===== src/rtl/ras.sv =====
// Return address stack for the fetch predictor: call pushes, return pops, coroutine swaps top.
// Top/count are exported as a checkpoint and can be restored by the backend on mispredict.
module ras #(
   parameter int RAS_ENTRIES      = 8,
   parameter int RAS_INDEX_WIDTH  = $clog2(RAS_ENTRIES),
   parameter int RAS_TARGET_WIDTH = 31
) (
   input  logic                        CLK,
   input  logic                        RST,
   input  logic                        link_valid,
   input  logic [RAS_TARGET_WIDTH-1:0] link_target,
   input  logic                        ret_valid,
   output logic [RAS_TARGET_WIDTH-1:0] ret_target,
   output logic                        ret_hit,
   output logic [RAS_INDEX_WIDTH-1:0]  ras_index,
   output logic [RAS_INDEX_WIDTH:0]    ras_count,
   input  logic                        update_valid,
   input  logic [RAS_INDEX_WIDTH-1:0]  update_ras_index,
   input  logic [RAS_INDEX_WIDTH:0]    update_ras_count
);

   localparam logic [RAS_INDEX_WIDTH:0]   COUNT_FULL = (RAS_INDEX_WIDTH+1)'(RAS_ENTRIES);
   localparam logic [RAS_INDEX_WIDTH-1:0] IDX_ONE    = RAS_INDEX_WIDTH'(1);
   localparam logic [RAS_INDEX_WIDTH:0]   CNT_ONE    = (RAS_INDEX_WIDTH+1)'(1);

   logic [RAS_TARGET_WIDTH-1:0] stack [RAS_ENTRIES];
   logic [RAS_INDEX_WIDTH-1:0]  top;
   logic [RAS_INDEX_WIDTH:0]    count;

   logic [RAS_INDEX_WIDTH-1:0]  top_nxt;
   logic [RAS_INDEX_WIDTH:0]    count_nxt;
   logic                        wr_en;
   logic [RAS_INDEX_WIDTH-1:0]  wr_idx;

   assign ret_target = stack[top];
   assign ret_hit    = (count != '0);
   assign ras_index  = top;
   assign ras_count  = count;

   always_comb begin
      top_nxt   = top;
      count_nxt = count;
      wr_en     = 1'b0;
      wr_idx    = top;
      if (update_valid) begin
         top_nxt   = update_ras_index;
         count_nxt = update_ras_count;
      end else if (link_valid && ret_valid) begin
         // coroutine: replace the return target in place
         wr_en  = 1'b1;
         wr_idx = top;
      end else if (link_valid) begin
         top_nxt   = top + IDX_ONE;
         wr_en     = 1'b1;
         wr_idx    = top + IDX_ONE;
         count_nxt = (count == COUNT_FULL) ? count : count + CNT_ONE;
      end else if (ret_valid) begin
         // underflow still moves the pointer so later pushes stay aligned
         top_nxt   = top - IDX_ONE;
         count_nxt = (count == '0) ? count : count - CNT_ONE;
      end
   end

   always_ff @(posedge CLK) begin
      if (RST) begin
         top   <= '0;
         count <= '0;
         for (int i = 0; i < RAS_ENTRIES; i++) stack[i] <= '0;
      end else begin
         top   <= top_nxt;
         count <= count_nxt;
         if (wr_en) stack[wr_idx] <= link_target;
         if (update_valid)
            assert (update_ras_count <= COUNT_FULL)
               else $error("ras: restored count %0d exceeds depth", update_ras_count);
      end
   end

endmodule

===== config.mk =====
export PLATFORM = asap7
export DESIGN_NAME = ras
export DESIGN_NICKNAME = d
export VERILOG_FILES = /design/src/rtl/ras.sv
export SDC_FILE = /design/constraint.sdc
export NUM_CORES = 1
export LEC_CHECK = 0
export ABC_AREA = 1
export BUFFER_PORTS_ARGS = -buffer_cell BUFx2_ASAP7_75t_R
export CAP_MARGIN = 20
export CORE_MARGIN = 1
export CORE_UTILIZATION = 48
export CORNER = BC
export CTS_CLUSTER_SIZE = 40
export DETAILED_ROUTE_END_ITERATION = 8
export PLACE_DENSITY_LB_ADDON = 0.3
export SYNTH_ARGS = -nofsm -noshare
export SYNTH_HDL_FRONTEND = slang
export SYNTH_SLANG_ARGS = --single-unit

===== constraint.sdc =====
# times in ps, capacitances in fF
create_clock -name CLK -period 488 [get_ports CLK]
set_clock_uncertainty 20 [all_clocks]
set_input_delay 24.4 -clock CLK [delete_from_list [all_inputs] [get_ports CLK]]
set_output_delay 24.4 -clock CLK [all_outputs]
set_load 5 [all_outputs]

Yosys cells after proc, flatten, opt, wreduce, memory -nomap -nowiden
Memories as Yosys holds them, arrays and structs flattened. A register that Yosys moved wholly into a read port is not among the register bits.
Cells that the tools add are included.
Widths: inputs -> output; s select.
{"block": "word_totals", "regBits": 7, "ramBits": 248, "memories": 1, "wordCells": 44, "inputBits": 43, "out_inout_bits": 39}
{"block": "classes", "addsub": 4, "n_eq_ne": 4, "mux": 26, "reduce_logical": 7}
{"name": "stack", "depth": 8, "width": 31, "rd": 1, "rd_clocked_by_memory_dff": 1, "write_ports": 8, "line": "26", "source": "logic [RAS_TARGET_WIDTH-1:0] stack [RAS_ENTRIES];"}
{"op": "$mux 31", "n": 1}
{"op": "$reduce_or 31->1", "n": 1}
{"op": "$mux 3", "n": 10}
{"op": "$mux 4", "n": 6}
{"op": "$mux 1", "n": 9}
{"op": "$ne 3x3->1 const B", "n": 2}
{"op": "$add 4x1->4 const B", "n": 1}
{"op": "$eq 4x4->1 const B", "n": 1}
{"op": "$logic_not 4->1", "n": 1}
{"op": "$reduce_and 4->1", "n": 1}
{"op": "$reduce_bool 4->1", "n": 1}
{"op": "$sub 4x1->4 const B", "n": 1}
{"op": "$add 3x1->3 const B", "n": 1}
{"op": "$reduce_bool 3->1", "n": 1}
{"op": "$sub 3x1->3 const B", "n": 1}
{"op": "$ne 2x2->1 const B", "n": 1}
{"op": "$reduce_and 2->1", "n": 1}
{"op": "$logic_and 1x1->1", "n": 1}

Longest topological paths before layout
Gate-level depths: netlist of the first run.
{"block": "logic_depth", "depth_word": 8, "ltp_mapped": 10, "ltp_nobuf": 8}

Least setup slack after synthesis of the first run
Ideal clock, no wire load.
{"block": "synth_timing", "kind": "reg2reg", "startpoint": "register top[2] (netlist: ras_index[2])", "endpoint": "memory stack[7][10]", "stages_incl_launch_ff": 8, "t_arrival_ps": 201.1, "setup_slack_ps": 255.8, "n_path_buf": 1, "setup_time_ps": 11.1, "path_cell_list": "DFFHQNx1 -> INVx2 -> XOR2x2 -> AOI21x1 -> NOR2x2 -> BUFx12f -> NAND3x1 -> OAI21x1"}
{"item": "start: declaration", "line": "27", "source": "logic [RAS_INDEX_WIDTH-1:0] top;"}
{"item": "start signal: assignment", "line": "70", "source": "top <= top_nxt;"}
{"item": "end: declaration", "line": "26"}

==> implementation parameters, run 1 <==
Parameter                              Value

Outcome
  Run status ... finished clean

Route
  Detailed-route vias per instance ... 7.77
  DRC errors left ... 0
  Post-detailed-route count of antenna-violating nets ... 0
  Drt first-iter violations ... 209
  Average routed wire per standard cell ... 2.45 µm
  Total iterations of the first detailed-routing run ... 4
  Overall via count from detail_route ... 13600
  Total Wirelength ... 4300 µm

Worst setup path
  Bufs and invs on worst path ... 3
  Family of cells with the greatest summed delay on the critical path ... buffers and inverters
  Cell-by-cell listing of the critical path ... BUFx3 > INVx1 > AO21x1 > NAND2x1 > BUFx2
  Critical Path Start Type ... flip-flop
  Category of the critical setup timing path ... flip-flop to primary output
  Launching point of the worst reg2reg path ... ras_index[0]
  Capturing element type of the critical path ... primary output
  Maximum fanout along the worst path ... 32
  Critical Path Max Stage Delay ... approximately 98 ps
  Setup slack on the worst flop-to-flop path ... 127 ps
  Required time reported for the critical path endpoint ... 444 ps
  CP max-delay cell ... INVx1_ASAP7_75t_R
  Number of cell instances on the worst register-to-register path ... 9
  End of the worst register-to-register path ... stack[4][20]
  Data arrival at the endpoint of the critical path ... 332 ps

STA
  Post-layout worst setup margin ... between 100 and 150 ps
  Worst slew margin relative to its limit ... 25.4%
  Setup TNS ... 0 ps
  Final setup violation count ... 0
  Actual transition at the worst max-transition pin ... between 200 and 250 ps
  Setup repair after global routing missed its margin ... false
  Ratio of final minimum period to clock period ... 77.2%
  Max frequency ... 2.66 GHz
  Crit path time final ... roughly 380 ps
  Total count of max-transition violations in the final report ... 0
  Final number of hold-violating endpoints ... 0

Clock tree
  Clock Sinks ... roughly 260
  # H-tree levels ... 1
  Post-CTS clock slew at the launch and capture registers of the worst setup and hold paths ... between 10 and 15 ps
  Post-cts repair resize count ... 0
  Worst-skew pair later-pin latency ... 76 ps
  Number of buffers inserted by post-CTS setup repair ... 0
  Library cell used as clock root buffer ... BUFx4_ASAP7_75t_R
  TritonCTS clock tree ... done
  Number of buffers inserted during clock tree synthesis ... 30
  Hold_buf cts ... 233
  Bufs on Longest Clock Path ... 3

Global route
  GRT Residual Overflow ... 0
  Largest net degree at the start of global routing ... about 130
  Vias in the first global route ... between 10000 and 15000
  Wire length of the first global-routing pass ... 6740 µm
  Gr usage total ... 10.1%

Min path
  Hold Path Class ... input port to flip-flop
  Worst hold path cell count ... 7
  Worst Hold Endpoint ... ras_index[1]
  Worst Min Path Start ... update_ras_index[1]

Synth
  Average instance area after synthesis ... 0.151 µm²
  Top cells by count, synth ... 316 x AO21x1_ASAP7_75t_R, 258 x DFFHQNx1_ASAP7_75t_R, 258 x OAI21x1_ASAP7_75t_R, 249 x NAND3x1_ASAP7_75t_R, 56 x BUFx3_ASAP7_75t_R
  Most area-hungry cell type in the Yosys netlist ... DFFHQNx1_ASAP7_75t_R
  Most used standard cell by instance count after synthesis ... AO21x1_ASAP7_75t_R
  Post-Syn Nets ... 1409
  Synth async-reset ratio ... 0%
  Fraction of the yosys area taken by sequential cells ... a little over a third
  Synth top area cells ... DFFHQNx1_ASAP7_75t_R 36%, NAND3x1_ASAP7_75t_R 19%, OAI21x1_ASAP7_75t_R 15%, AO21x1_ASAP7_75t_R 13%, BUFx12f_ASAP7_75t_R 5.1%
  Number of distinct library cells after synthesis ... 27
  Area of the mapped netlist ... 207 µm²
  FF+latch count, synth ... about 260
  Area fraction of the dominant cell type after synthesis ... around 36%
  Number of warnings reported in the yosys synthesis log ... 1
  Post-synthesis cell count ... 1365
  Leading register cell type out of synthesis ... DFFHQNx1_ASAP7_75t_R

Cells and area
  Number of nets in the layout ... 1627
  Utilization after layout ... 52.5%
  Area taken by multi-input logic gates ... 109 µm²
  Antenna diode count ... 0
  Design area ... 223 µm²
  Fill cell instance count of the final layout ... 2176
  Layout Area Growth over Synthesis ... 7.77%
  Fraction of layout instances using a drive strength above 1 ... 26.7%
  Register area ... 75.2 µm²

Floorplanning
  Die footprint ... 517 µm²
  Number of top-level design ports ... slightly above 80
  Die X ... around 23 µm
  Site Rows ... 76
  Y dimension of the die ... 22.7 µm
  Placeable core region ... 424 µm²
  Starting density of the core ... 48.7%

Placed design
  Total of buffers placed on input and output ports ... 81
  Placer congestion estimate ... about 0.53
  Post-Place Setup Slack ... 162 ps
  Cell area after placement ... 199 µm²
  Post-DP HPWL ... around 2400 µm

Pwr
  Pwr Density ... 8760 nW/µm²
  Maximum ir drop on the vdd rail ... 2320 µV
  PnR Total Power ... 1.95 mW
  Static power due to leakage ... ~130 nW

Run
  Number of max-capacitance violations reported ... 0
-- layer usage --
layer	vias to the layer above	wire length [µm]	global-route usage, %
M3	589	2110	20.6
M5	0	96	1.57
M6	0	0	0
M1	5219	-	-
M7	-	0	0
M2	7714	1800	25.1
M4	94	289	1.73
-- logic make-up after synthesis --
| group | synth area share [%] |
|---|---|
| AO/OA/AOI/OAI | 29.0 |
| AND/OR/NAND/NOR | 23.0 |
| flip-flops | 36.4 |
| buffers and inverters | 10.8 |
| XOR/XNOR | 0.699 |
| adder cells (fa/ha/maj) | 0.0988 |
-- flip-flops by register name, indices dropped and copies added, names as in the netlist, named ones only --
register and count:
stack 248, ras_count 4, ras_index 3
-- where the power goes --
part           switching, mW  internal, mW
registers             0.0170         0.829
clock network          0.283         0.346
logic                  0.300         0.176
total                  0.600          1.35
-- cell type report --
cell class | instances | area share, %
multi-input combinational | 932 | 49.0
sequential | 258 | 33.8
timing repair buffer | 343 | 11.7
clock buffer | 50 | 3.13
tap | 152 | 1.99
inverter | 18 | 0.432
-- tightest hold or removal path: stages --
cell and delay, ps:
BUFx2_ASAP7_75t_R 10, BUFx2_ASAP7_75t_R 12, BUFx2_ASAP7_75t_R 12, AO21x1_ASAP7_75t_R 13, BUFx2_ASAP7_75t_R 13, OA21x2_ASAP7_75t_R 15
BUFx2_ASAP7_75t_R 13
-- worst max path at each step --
stage / endpoint / from / cells after the start / slack [ps]
final: ret_target[9] / flip-flop / 5 / 111
after global placement: stack[0][7] / RST / 9 / 167
after detailed placement: stack[5][0] / ras_index[0] / 7 / 162
after CTS: ret_target[9] / flip-flop / 5 / 109
after floorplan: stack[7][10] / ras_index[2] / 7 / 256
after global routing: ret_target[3] / flip-flop / 5 / 95
-- metrics by stage --
step	instances	hold WS, ps
after floorplan	1365	-0.866
after global placement	1468	14.2
after detailed placement	1468	14.4
after CTS	1751	0.0630
after global routing	1753	1.39
final	1753	5.44
-- cell usage in the layout (no fill, tap or decap), drive strengths merged --
cell type	synthesis	routed
FA	1	1
DFFHQN	258	258
AND2	4	4
NOR2	14	14
AND3	3	3
XNOR2	4	4
AO21	316	316
INV	18	18
NAND3	249	249
OR4	1	1
NOR3	2	2
XOR2	5	5
OA21	7	7
BUF	157	393
AOI21	12	12
OAI21	258	258
NAND2	56	56
(Power assumes the default switching activity.)
==> inputs of run 2 (changes only) <==
==> constraint.sdc (replaced) <==
# times in ps, capacitances in fF
create_clock -name CLK -period 320 [get_ports CLK]
set_clock_uncertainty 20 [all_clocks]
set_input_delay 16 -clock CLK [delete_from_list [all_inputs] [get_ports CLK]]
set_output_delay 16 -clock CLK [all_outputs]
set_load 5 [all_outputs]
==> run 2 against run 1 <==
  * Worst hold slack worse by 2.6 ps
  * Utilization up 2.5 points
  * Largest power group unchanged
  * Critical path depth grew 3
  * Setup slack worse by 110 ps
==> implementation parameters, run 2 (synthesis gave the netlist of run 1 again) <==
Parameter                              Value

Outcome
  Run status ... finished clean (unchanged)

Worst setup path
  Family of cells with the greatest summed delay on the critical path ... buffers and inverters (unchanged)
  Data arrival at the endpoint of the critical path ... 283 ps (was 332 ps)
  Required time reported for the critical path endpoint ... 284 ps (was 444 ps)
  Critical Path Start Type ... flip-flop (unchanged)
  Most common cell type on the critical path ... AO21x1_ASAP7_75t_R
  Cell-by-cell listing of the critical path ... BUFx6f > INVx13 > BUFx12f > AO21x1 > AO21x1 > AO21x1 > NAND2x1 > BUFx2 (was BUFx3 > INVx1 > AO21x1 > NAND2x1 > BUFx2)
  Bufs and invs on worst path ... 4 (was 3)
  Setup slack on the worst flop-to-flop path ... 10 ps (was 127 ps)
  Category of the critical setup timing path ... flip-flop to primary output (unchanged)
  Capturing element type of the critical path ... primary output (unchanged)
  CP max-delay cell ... DFFHQNx2_ASAP7_75t_R (was INVx1_ASAP7_75t_R)
  Critical Path Max Stage Delay ... 41 ps (was 98 ps)
  Maximum fanout along the worst path ... 23 (was 32)

Route
  Total iterations of the first detailed-routing run ... 6 (was 4)
  Detailed-route vias per instance ... 7.67 (was 7.77)
  Total Wirelength ... 4600 µm (was 4300 µm)
  M3 routed WL ... 2250 µm (was 2110 µm)
  Drt first-iter violations ... 193 (was 209)
  Overall via count from detail_route ... 14100 (was 13600)
  Post-detailed-route count of antenna-violating nets ... 0 (unchanged)
  Average routed wire per standard cell ... 2.50 µm (was 2.45 µm)
  DRC errors left ... 0 (unchanged)
  Routed M4 length ... 426 µm (was 289 µm)
  Detailed-routing wirelength on M2 ... 1840 µm (was 1800 µm)

STA
  Crit path time final ... 319 ps
  Worst slew margin relative to its limit ... 61.4% (was 25.4%)
  Final setup violation count ... 0 (unchanged)
  Ratio of final minimum period to clock period ... 99.8%
  Actual transition at the worst max-transition pin ... 124 ps (was 239 ps)
  Total count of max-transition violations in the final report ... 0 (unchanged)
  Post-layout worst setup margin ... 0.564 ps (was 111 ps)
  Max frequency ... 3.13 GHz
  Final number of hold-violating endpoints ... 0 (unchanged)

Pwr
  Static power due to leakage ... 144 nW (was 134 nW)
  Pwr Density ... 13700 nW/µm² (was 8760 nW/µm²)
  Maximum ir drop on the vdd rail ... 4170 µV (was 2320 µV)

Clock tree
  Number of buffers inserted during clock tree synthesis ... 31 (was 30)
  # H-tree levels ... 1 (unchanged)
  Library cell used as clock root buffer ... BUFx4_ASAP7_75t_R (unchanged)
  Worst-skew pair later-pin latency ... 78 ps (was 76 ps)
  TritonCTS clock tree ... done (unchanged)
  Clock Sinks ... 258 (unchanged)
  Bufs on Longest Clock Path ... 3 (unchanged)
  Post-CTS clock slew at the launch and capture registers of the worst setup and hold paths ... 12 ps (was 11 ps)

Floorplanning
  Die footprint ... 517 µm² (unchanged)
  Site Rows ... 76 (unchanged)
  Placeable core region ... 424 µm² (unchanged)
  Y dimension of the die ... 22.7 µm (unchanged)
  Number of top-level design ports ... 82 (unchanged)
  Starting density of the core ... 48.7% (unchanged)
  Die X ... 22.7 µm (unchanged)

Cells and area
  Non-Filler Instances ... 1838 (was 1753)
  Fraction of layout instances using a drive strength above 1 ... 30.5% (was 26.7%)
  Most frequent cells in the layout ... 351 x BUFx2_ASAP7_75t_R, 316 x AO21x1_ASAP7_75t_R, 258 x OAI21x1_ASAP7_75t_R, 256 x DFFHQNx1_ASAP7_75t_R, 249 x NAND3x1_ASAP7_75t_R (was 329 x BUFx2_ASAP7_75t_R, 316 x AO21x1_ASAP7_75t_R, 258 x OAI21x1_ASAP7_75t_R, 257 x DFFHQNx1_ASAP7_75t_R, 249 x NAND3x1_ASAP7_75t_R)
  Antenna diode count ... 0 (unchanged)
  Commonest non-fill, non-tap cell in the layout ... BUFx2_ASAP7_75t_R (unchanged)
  Largest register FFs ... 248 (unchanged)
  Number of nets in the layout ... 1705 (was 1627)
  Register containing the most flip-flops in the final layout ... stack (unchanged)
  Layout Area Growth over Synthesis ... 12.9% (was 7.77%)
  Design area ... 233 µm² (was 223 µm²)
  Utilization after layout ... 55.0% (was 52.5%)

Global route
  Vias in the first global route ... 13400 (was 12900)
  Largest net degree at the start of global routing ... 63 (was 125)
  Wire length of the first global-routing pass ... 6930 µm (was 6740 µm)
  GRT Residual Overflow ... 0 (unchanged)
  Gr usage total ... 10.4% (was 10.1%)

Run
  Number of max-capacitance violations reported ... 0 (unchanged)

Min path
  Hold Path Class ... input port to flip-flop (unchanged)

Placed design
  Post-DP HPWL ... 2610 µm (was 2410 µm)
  Placer congestion estimate ... 0.529 (was 0.527)
  Cell area after placement ... 202 µm² (was 199 µm²)
  Number of cells in the design after placement ... 1494 (was 1468)
  Total of buffers placed on input and output ports ... 81 (unchanged)
  Post-Place Setup Slack ... 42.4 ps (was 162 ps)
[run 2: cell types whose count changed in the layout (fill, tap and decap cells not counted), sizes merged]
cell  delta
BUF     +81
INV      +4
[run 2: stage by stage]
stage / TNS (ps) / total power, mW / hold WS, ps
after global routing: -101 / 3.27 / 0.720
after detailed placement: 0 / 2.01 / 11.4
final: 0 / 3.19 / 2.85
after floorplan: 0 / 1.97 / -9.27
after CTS: 0 / 3.16 / 0.0173
after global placement: 0 / 2.01 / 11.1
[run 2: path summary, 6_finish.rpt]
kind | endpoint | cells past startpoint | from
min | stack[3][16] | 7 | link_target[16]
min reg2reg | stack[3][26] | 1 | stack[3][26]
max | ret_target[24] | 8 | flip-flop
max reg2reg | stack[6][10] | 9 | ras_index[0]
[run 2: metal layers]
| metal | vias to the layer above | share of wire [%] | GRT usage, % |
|---|---|---|---|
| M1 | 5382 | - | - |
| M4 | 91 | 9.3 | 1.97 |
| M6 | 0 | 0 | 0 |
| M2 | 7878 | 40 | 25.1 |
| M7 | - | 0 | 0 |
| M3 | 746 | 49 | 21.6 |
| M5 | 0 | 1.9 | 1.68 |
[run 2: where the power goes]
group / leakage, nW / switching [mW] / internal, mW / total (mW)
clock: 7.18 / 0.460 / 0.654 / 1.11
sequential: 42.6 / 0.0268 / 1.26 / 1.29
combinational: 94.5 / 0.480 / 0.305 / 0.785
[run 2: layout make-up]
class | count | area (µm²)
repair buffers | 418 | 34.8
flip-flops and latches | 258 | 75.3
well taps | 152 | 4.43
inverters | 18 | 1.14
fillers | 2151 | 191
clock buffers | 56 | 8.38
repair inverters | 2 | 0.175
multi-input cells | 932 | 109
clock inverters | 2 | 0.146
[run 2: worst min-delay path: stages]
cell and delay (ps):
BUFx2_ASAP7_75t_R 11, BUFx2_ASAP7_75t_R 12, BUFx2_ASAP7_75t_R 12, BUFx2_ASAP7_75t_R 13, BUFx2_ASAP7_75t_R 23, NAND3x1_ASAP7_75t_R 17
OAI21x1_ASAP7_75t_R 6
[run 2: what timing repair did]
action	in CTS	in global routing
resized for setup	13	40
setup endpoints to repair	27	26
hold buffers	271	0
hold endpoints to repair	258	0
setup buffers	1	2
cloned	1	12
pin swaps	1	4
==> inputs of run 3 (changes only) <==
--- a/config.mk
+++ b/config.mk
@@ -9,10 +9,11 @@
 export BUFFER_PORTS_ARGS = -buffer_cell BUFx2_ASAP7_75t_R
 export CAP_MARGIN = 20
 export CORE_MARGIN = 1
-export CORE_UTILIZATION = 48
+export CORE_UTILIZATION = 56
 export CORNER = BC
 export CTS_CLUSTER_SIZE = 40
 export DETAILED_ROUTE_END_ITERATION = 8
+export HOLD_SLACK_MARGIN = 6.0
 export PLACE_DENSITY_LB_ADDON = 0.3
 export SYNTH_ARGS = -nofsm -noshare
 export SYNTH_HDL_FRONTEND = slang
==> run 3 against run 2 <==
  * The flow now finishes with violations (negative setup slack)
  * Via count down 0.26%
  * Global-route usage up 1.0 points
  * Highest routed layer unchanged
  * Total power down 3.6%
==> implementation parameters, run 3 (synthesis gave the netlist of run 1 again) <==
Parameter                              Value

STA
  Final setup violation count ... 20 (was 0)
  Setup repair after global routing missed its margin ... true
  Worst slew margin relative to its limit ... 48.4% (was 61.4%)
  Total count of max-transition violations in the final report ... 0 (unchanged)
  Final number of hold-violating endpoints ... 0 (unchanged)
  Max frequency ... 2.94 GHz (was 3.13 GHz)
  Post-layout worst setup margin ... -20.4 ps (was 0.564 ps)
  Ratio of final minimum period to clock period ... 106% (was 99.8%)
  Actual transition at the worst max-transition pin ... 165 ps (was 124 ps)
  Setup TNS ... -170 ps (was 0 ps)
  Crit path time final ... 340 ps (was 319 ps)

Cells and area
  Fraction of layout instances using a drive strength above 1 ... 30.1% (was 30.5%)
  Antenna diode count ... 0 (unchanged)
  Number of nets in the layout ... 1699 (was 1705)
  Register containing the most flip-flops in the final layout ... stack (unchanged)
  Commonest non-fill, non-tap cell in the layout ... BUFx2_ASAP7_75t_R (unchanged)
  Layout Area Growth over Synthesis ... 11.9% (was 12.9%)
  Largest register FFs ... 248 (unchanged)
  Most frequent cells in the layout ... 370 x BUFx2_ASAP7_75t_R, 316 x AO21x1_ASAP7_75t_R, 258 x OAI21x1_ASAP7_75t_R, 257 x DFFHQNx1_ASAP7_75t_R, 249 x NAND3x1_ASAP7_75t_R (was 351 x BUFx2_ASAP7_75t_R, 316 x AO21x1_ASAP7_75t_R, 258 x OAI21x1_ASAP7_75t_R, 256 x DFFHQNx1_ASAP7_75t_R, 249 x NAND3x1_ASAP7_75t_R)
  Utilization after layout ... 63.8% (was 55.0%)
  Fill cell instance count of the final layout ... 1759 (was 2151)

Outcome
  Violated checks ... negative setup slack
  Run status ... finished, violations left (was finished clean)

Clock tree
  TritonCTS clock tree ... done (unchanged)
  Library cell used as clock root buffer ... BUFx4_ASAP7_75t_R (unchanged)
  # H-tree levels ... 1 (unchanged)
  Worst-skew pair later-pin latency ... 76 ps (was 78 ps)
  Number of buffers inserted during clock tree synthesis ... 30 (was 31)
  Clock Sinks ... 258 (unchanged)
  Bufs on Longest Clock Path ... 3 (unchanged)
  Post-CTS clock slew at the launch and capture registers of the worst setup and hold paths ... 13 ps (was 12 ps)

Worst setup path
  Category of the critical setup timing path ... flip-flop to primary output (unchanged)
  Critical Path Start Type ... flip-flop (unchanged)
  CP max-delay cell ... DFFHQNx2_ASAP7_75t_R (unchanged)
  Most common cell type on the critical path ... AO21x1_ASAP7_75t_R (unchanged)
  Cell-by-cell listing of the critical path ... BUFx3 > BUFx24 > AO21x1 > AO21x1 > AO21x1 > NAND2x1 > BUFx2 (was BUFx6f > INVx13 > BUFx12f > AO21x1 > AO21x1 > AO21x1 > NAND2x1 > BUFx2)
  Critical Path Max Stage Delay ... 43 ps (was 41 ps)
  Required time reported for the critical path endpoint ... 284 ps (about the same)
  Capturing element type of the critical path ... primary output (unchanged)
  Data arrival at the endpoint of the critical path ... 304 ps (was 283 ps)
  Maximum fanout along the worst path ... 62 (was 23)

Global route
  Largest net degree at the start of global routing ... 125 (was 63)
  Vias in the first global route ... 13300 (was 13400)
  Gr usage total ... 11.4% (was 10.4%)
  GRT Residual Overflow ... 0 (unchanged)
  Wire length of the first global-routing pass ... 6800 µm (was 6930 µm)

Route
  Drt first-iter violations ... 283 (was 193)
  Total Wirelength ... 4410 µm (was 4600 µm)
  Post-detailed-route count of antenna-violating nets ... 0 (unchanged)
  Overall via count from detail_route ... 14100 (about the same)
  DRC errors left ... 0 (unchanged)
  Detailed-route vias per instance ... 7.73 (was 7.67)
  Total iterations of the first detailed-routing run ... 4 (was 6)
  Average routed wire per standard cell ... 2.43 µm (was 2.50 µm)

Pwr
  Static power due to leakage ... 142 nW (was 144 nW)
  Maximum ir drop on the vdd rail ... 4520 µV (was 4170 µV)
  Pwr Density ... 13300 nW/µm² (was 13700 nW/µm²)

Floorplanning
  Placeable core region ... 362 µm² (was 424 µm²)
  Die footprint ... 450 µm² (was 517 µm²)
  Site Rows ... 70 (was 76)
  Number of top-level design ports ... 82 (unchanged)
  Die X ... 21.2 µm (was 22.7 µm)
  Starting density of the core ... 57.0% (was 48.7%)
  Y dimension of the die ... 21.2 µm (was 22.7 µm)

Run
  Number of max-capacitance violations reported ... 0 (unchanged)

Placed design
  Placer congestion estimate ... 0.537 (was 0.529)
  Total of buffers placed on input and output ports ... 81 (unchanged)
  Post-DP HPWL ... 2500 µm (was 2610 µm)

Min path
  Hold Path Class ... input port to flip-flop (unchanged)
## run 3: power breakdown
group / switching (mW) / internal (mW) / leakage, nW
registers: 0.0263 / 1.26 / 42.5
clock network: 0.442 / 0.573 / 6.26
logic: 0.472 / 0.297 / 93.7
## run 3: stage by stage
stage          hold slack, ps  setup WS, ps  instance area, µm²  std cells  power (mW)
6_report                 13.8         -20.4                 231       1818        3.07
5_1_grt                  11.9         -29.6                 231       1818        3.14
4_1_cts                  10.9          2.81                 229       1808        3.05
3_5_place_dp             11.0          46.6                 201       1476        2.00
3_3_place_gp             10.4          48.5                 201       1476        2.00
2_1_floorplan           -9.27          87.8                 207       1365        1.97
## run 3: worst max-delay path: cells and delay by family (launching register included)
family | cells | cell delay (ps)
AO/OA/AOI/OAI | 3 | 70
buffers and inverters | 3 | 59
flip-flops | 1 | 43
AND/OR/NAND/NOR | 1 | 11
## run 3: worst paths after layout
check,startpoint,endpoint,slack [ps],cells past startpoint
setup / recovery,flip-flop,ret_target[9],-20,7
setup reg to reg,ras_index[0],stack[7][18],-5,9
hold reg to reg,stack[3][23],stack[3][23],15,1
hold / removal,link_target[12],stack[1][12],14,8
## run 3: cell type report
class	instances	area, µm²	area share [%]
Clock buffer	54	7.55	3.27
Clock inverter	1	0.0729	0.0315
Inverter	18	1.24	0.536
Multi-Input combinational cell	932	109	47.2
Sequential cell	258	75.2	32.5
Tap cell	140	4.08	1.77
Timing Repair Buffer	415	34.0	14.7
## run 3: what timing repair did
item / CTS / global route
pin swaps: 0 / 3
cloned: 0 / 7
endpoints found under the setup margin: 30 / 31
hold buffers: 277 / 0
endpoints found under the hold margin: 258 / 0
resized for setup: 6 / 31
setup buffers: 0 / 3
## run 3: layer usage
metal  wire (µm)  global-route usage (%)  vias to the layer above
M3          2240                    24.7                      813
M7             0                       0                        -
M4           442                    1.99                       88
M5            86                    1.71                        0
M2          1650                    26.6                     7792
M1             -                       -                     5368
M6             0                       0                        0
